**src/rtl/alu_pkg.sv**
```systemverilog
// alu_pkg: command field widths and the packed command shared by the queue and the ALU
package alu_pkg;
  localparam int OPCODE_W = 4;
  localparam int DATA_W = 8;
  typedef struct packed {
    logic [OPCODE_W-1:0] opcode;
    logic [DATA_W-1:0] data;
  } alu_cmd_t;
endpackage

```
**src/rtl/alu_cmd_queue_if.sv**
```systemverilog
// alu_cmd_queue_if: valid/ready command channel from the queue to the ALU
interface alu_cmd_queue_if import alu_pkg::*; ();
  logic alu_valid;
  logic alu_ready;
  logic [OPCODE_W-1:0] alu_opcode;
  logic [DATA_W-1:0] alu_data;
  modport master (output alu_valid, alu_opcode, alu_data, input alu_ready);
  modport slave (input alu_valid, alu_opcode, alu_data, output alu_ready);
endinterface

```
**src/rtl/strobe_sync_edge.sv**
```systemverilog
// strobe_sync_edge: synchronizes an async strobe and emits a one-cycle pulse on its rising edge
module strobe_sync_edge #(
  parameter int STAGES = 2
) (
  input  logic clk,
  input  logic rst_n,
  input  logic din,
  output logic pulse
);
  logic [STAGES-1:0] sync;
  logic hist;
  // reset high so a strobe already asserted out of reset is not taken as an edge
  always_ff @(posedge clk or negedge rst_n)
    if (!rst_n) begin
      sync <= '1;
      hist <= 1'b1;
    end else begin
      sync <= {sync[STAGES-2:0], din};
      hist <= sync[STAGES-1];
    end
  assign pulse = sync[STAGES-1] & ~hist;
endmodule

```
**src/rtl/alu_cmd_queue.sv**
```systemverilog
// alu_cmd_queue: queues strobed pin commands and hands them to the ALU over valid/ready
module alu_cmd_queue import alu_pkg::*; #(
  parameter int DEPTH = 4,
  parameter int SYNC_STAGES = 2
) (
  input  logic clk,
  input  logic rst_n,
  input  logic pin_strobe,
  input  logic [OPCODE_W-1:0] pin_opcode,
  input  logic [DATA_W-1:0] pin_data,
  input  logic flush,
  alu_cmd_queue_if.master alu,
  output logic [$clog2(DEPTH):0] count,
  output logic full,
  output logic empty,
  output logic overflow
);
  localparam int AW = $clog2(DEPTH);
  typedef logic [AW-1:0] ptr_t;
  alu_cmd_t mem [DEPTH];
  alu_cmd_t head, cmd_in;
  ptr_t rd_ptr, wr_ptr;
  logic push, pop, wr_en, drop;
  strobe_sync_edge #(.STAGES(SYNC_STAGES)) u_sync (
    .clk(clk),
    .rst_n(rst_n),
    .din(pin_strobe),
    .pulse(push)
  );
  assign cmd_in = '{opcode: pin_opcode, data: pin_data};
  assign full = count == (AW+1)'(DEPTH);
  assign empty = count == '0;
  assign pop = alu.alu_valid & alu.alu_ready;
  assign wr_en = push & (~full | pop);
  assign drop = push & full & ~pop;
  assign alu.alu_valid = ~empty;
  assign alu.alu_opcode = head.opcode;
  assign alu.alu_data = head.data;
  always_ff @(posedge clk)
    if (wr_en && !flush) mem[wr_ptr] <= cmd_in;
  // head is a register: it loads the incoming command only when the queue is
  // otherwise empty after this cycle's pop, else the entry behind the popped one
  always_ff @(posedge clk or negedge rst_n)
    if (!rst_n) begin
      rd_ptr <= '0;
      wr_ptr <= '0;
      count <= '0;
      overflow <= 1'b0;
      head <= '0;
    end else if (flush) begin
      rd_ptr <= '0;
      wr_ptr <= '0;
      count <= '0;
      overflow <= 1'b0;
    end else begin
      if (wr_en) wr_ptr <= wr_ptr + ptr_t'(1);
      if (pop) rd_ptr <= rd_ptr + ptr_t'(1);
      count <= count + (AW+1)'(wr_en) - (AW+1)'(pop);
      if (drop) overflow <= 1'b1;
      if (wr_en && count == (AW+1)'(pop)) head <= cmd_in;
      else if (pop) head <= mem[rd_ptr + ptr_t'(1)];
    end
endmodule

```
**src/flat_wrapper.sv**
```systemverilog
// flat-port wrapper written by rule: the top's interface ports become plain ports
module alu_cmd_queue_flat import alu_pkg::*;
#(
  parameter int DEPTH = 4,
  parameter int SYNC_STAGES = 2
)
  (clk, rst_n, pin_strobe, pin_opcode, pin_data, flush, count, full, empty, overflow, alu_alu_valid, alu_alu_opcode, alu_alu_data, alu_alu_ready);
  alu_cmd_queue_if alu_i ();
  input  logic clk;
  input  logic rst_n;
  input  logic pin_strobe;
  input  logic [OPCODE_W-1:0] pin_opcode;
  input  logic [DATA_W-1:0] pin_data;
  input  logic flush;
  output logic [$clog2(DEPTH):0] count;
  output logic full;
  output logic empty;
  output logic overflow;
  output wire logic [$bits(alu_i.alu_valid)-1:0] alu_alu_valid;
  output wire logic [$bits(alu_i.alu_opcode)-1:0] alu_alu_opcode;
  output wire logic [$bits(alu_i.alu_data)-1:0] alu_alu_data;
  input wire logic [$bits(alu_i.alu_ready)-1:0] alu_alu_ready;
  assign alu_alu_valid = alu_i.alu_valid;
  assign alu_alu_opcode = alu_i.alu_opcode;
  assign alu_alu_data = alu_i.alu_data;
  assign alu_i.alu_ready = alu_alu_ready;
  alu_cmd_queue #(.DEPTH(DEPTH), .SYNC_STAGES(SYNC_STAGES)) u_core (.clk(clk), .rst_n(rst_n), .pin_strobe(pin_strobe), .pin_opcode(pin_opcode), .pin_data(pin_data), .flush(flush), .alu(alu_i), .count(count), .full(full), .empty(empty), .overflow(overflow));
endmodule
```
**config.mk**
```make
export PLATFORM = asap7
export DESIGN_NAME = alu_cmd_queue_flat
export DESIGN_NICKNAME = d
export VERILOG_FILES = /design/src/rtl/alu_pkg.sv /design/src/rtl/alu_cmd_queue_if.sv /design/src/rtl/strobe_sync_edge.sv /design/src/rtl/alu_cmd_queue.sv /design/src/flat_wrapper.sv
export SDC_FILE = /design/constraint.sdc
export NUM_CORES = 1
export LEC_CHECK = 0
export BUFFER_PORTS_ARGS = -buffer_cell BUFx2_ASAP7_75t_R
export CAP_MARGIN = 20
export CORE_ASPECT_RATIO = 1.4
export CORE_MARGIN = 1
export CORE_UTILIZATION = 45
export CORNER = BC
export DETAILED_ROUTE_END_ITERATION = 8
export PLACE_DENSITY = 0.65
export SKIP_CTS_REPAIR_TIMING = 1
export SLEW_MARGIN = 20
export SYNTH_ARGS = -nofsm -noshare
export SYNTH_HDL_FRONTEND = slang
export SYNTH_SLANG_ARGS = --single-unit
export TNS_END_PERCENT = 10
```
**constraint.sdc**
```tcl
# times in ps, capacitances in fF
create_clock -name clk -period 350 [get_ports clk]
set_input_delay 35 -clock clk [delete_from_list [all_inputs] [get_ports clk]]
set_output_delay 35 -clock clk [all_outputs]
set_load 1 [all_outputs]
```
==> impl_metrics.toml <==
[worst_setup_path]
cp-start-kind = "flip-flop"
path_cells = "NAND2x1, OR3x1, NAND3x1, INVx1, FAx1, XNOR2x2, XNOR2x2, AND2x2"
worst_r2r_endpoint = "u_core.count[2]"
cp.required_ps = 385
reg2reg_setup_slack_ps = 70
critPathMaxStageDelay_ps = 64
worstSetupPathDepth = 8
worstPathMaxFanout = 19
worstSetupPathType = "reg2reg"
cp-endpoint = "u_core.count[2]"
cp-end-kind = "flip-flop"
crit_buf_inv = 1
crit_top_cell = "XNOR2x2"
r2r_cells = 8
crit_family = "simple AND/OR/NAND/NOR gates"
arrival_ps = 315
cp-startpoint = "u_core.count[1]"
r2r_start = "u_core.count[1]"
worst_path_max_delay_cell = "DFFASRHQNx1"

[sta]
worst_slew_pin_slew_ps = 103
hold_viol = 0
tns_ps = 0
finalMaxSlewViolations = 0
slew_headroom = 0.679
rsz0062_at_grt = "no"
whs_ps = 5.74
period_needed_ps = 280
setup-violations-final = 0
finalWorstSetupSlack_ps = 70.1
clock.fmax_mhz = 3570
fin_crit_sh = 0.800
fin_skew_ps = 3.03

[die]
io_pins = 36
die_h_um = 14.5
core-area_um2 = 111
start_util = 0.457
die_w_um = 11.0
rows = 46
fp.dieArea_um2 = 159

[clocking]
path_clk_slew_ps = 17
cts_root_buf = "BUFx4"
cts_buffers = 9
htree_levels = 3
insertion_delay_ps = 47
cts_tree = "built"
clkSinkCount = 71
cts_max_path_buffers = 2

[layout]
n_fill_cell = 599
area_delta_synth_final_pct = 12.2
fin_area_um2 = 56.7
drive_above_1_share = 0.231
final_common_cell = "INVx1"
nNetsFinal = 450
fin_cells = 529
layout_common_cells = "INVx1 (69), AO21x1 (65), AND4x1 (48), DFFHQNx1 (48), BUFx2 (42)"
fin_util = 0.513
antenna_cells = 0

[power]
p_per_area_nw_per_um2 = 19700
leakage_nw = 30.7
irDropWorstVdd_mv = 3.96
power_mw = 1.12

[synth]
netlist_area_um2 = 50.5
synth_warnings = 1
syn_inst = 387
yosysUniqueCellTypes = 27
synth.avg_cell_area_um2 = 0.131
ys_ff_latch = 71
ys_seq_area_frac = 0.450

[drt]
routed_wirelength_um = 998
drcViolationCount = 0
drtIter0Drc = 114
first_pass_iters = 4
vias_per_cell = 6.63
m3WireLength_um = 500
wl_m2_um = 390
route.m4.wl_um = 79
ant_nets = 0
vias = 3506
wl_per_cell_um = 1.89

[place]
dpl_cell_area_um2 = 54.7
preCtsSetupSlack_ps = 73.1
dp_hpwl_um = 645
post-place-cells = 509
io_buffers = 35
place_congestion = 0.533

[outcome]
status = "complete, no violations"

[grt]
grt_max_degree = 37
grt_pass1_vias = 3207
track_usage = 0.0790
grt_pass1_wl_mm = 1.58
overflow = 0

[flow_run]
drv_cap = 0

[worst_hold_path]
hp-class = "in2reg"
[registers in the layout, indices dropped and copies added (netlist names)]
| name | flops |
|---|---|
| u_core.mem | 48 |
| u_core.alu.alu_data | 8 |
| u_core.alu.alu_opcode | 4 |
| u_core.count | 3 |
| u_core.rd_ptr | 2 |
| u_core.u_sync.sync | 2 |
| u_core.wr_ptr | 2 |
| u_core.overflow | 1 |
| u_core.u_sync.hist | 1 |
[cell usage after synthesis, drive strengths merged]
cell       number  area share
AND2            5      0.0087
AND3            9       0.016
AND4           48       0.097
AND5            1      0.0023
AO21           65        0.11
AO222          12       0.042
AOI21           9       0.021
BUF            33       0.053
DFFASRHQN      23        0.17
DFFHQN         48        0.28
FA              1      0.0040
INV            70       0.061
NAND2          15       0.026
NAND3           5       0.016
NOR2           13       0.023
NOR3            1      0.0032
OA21            1      0.0020
OA211          13       0.030
OAI21           4      0.0092
OR2             4      0.0069
OR3             1      0.0017
OR5             1      0.0023
TIEHI           1     0.00087
XNOR2           4       0.013
[area by class of cell]
type                            instances  area, µm²  share of cell area
Clock buffer                           14       1.60              0.0283
Clock inverter                          2      0.146             0.00257
Inverter                               70       3.11              0.0548
Multi-Input combinational cell        212       22.0               0.387
Sequential cell                        71       22.7               0.401
Tap cell                               92       2.68              0.0473
Tie cell                               23       1.01              0.0177
Timing Repair Buffer                   45       3.48              0.0614
[how the worst min path moves through the flow]
stage	depth (start not counted)	from	slack, ps	end
finish	2	pin_data[5]	6	u_core.alu.alu_data[5]
global route	2	pin_data[5]	4	u_core.alu.alu_data[5]
CTS	1	pin_strobe	-15	u_core.u_sync.sync[0]
detailed placement	1	u_core.u_sync.sync[0]	34	u_core.u_sync.sync[1]
global placement	1	u_core.u_sync.sync[0]	33	u_core.u_sync.sync[1]
floorplan	0	rst_n	9	u_core.u_sync.hist
[layer usage]
layer  vias to the layer above  GRT usage  part of all wire
M6                           0          0                 0
M7                           -          0                 0
M4                          31     0.0225             0.079
M5                           0     0.0270             0.027
M2                        1908      0.170              0.39
M1                        1396          -                 -
M3                         171      0.164              0.50
[kinds of logic after synthesis]
kind of cell / Yosys count / share of synthesized area
xor gates and xnor gates: 4 / 0.0127
buffers and inverters: 103 / 0.115
and+or+nand+nor: 103 / 0.202
other: 1 / 0.000866
adders and majority gates: 1 / 0.00404
AOI/OAI and AO/OA: 104 / 0.216
DFF: 71 / 0.450
[power breakdown]
part	switching, mW	leakage, nW	internal, mW
clock network	0.108	1.37	0.113
logic	0.204	19.3	0.218
registers	0.0490	10.0	0.424
total	0.361	30.7	0.755
(Power assumes the default switching activity.)
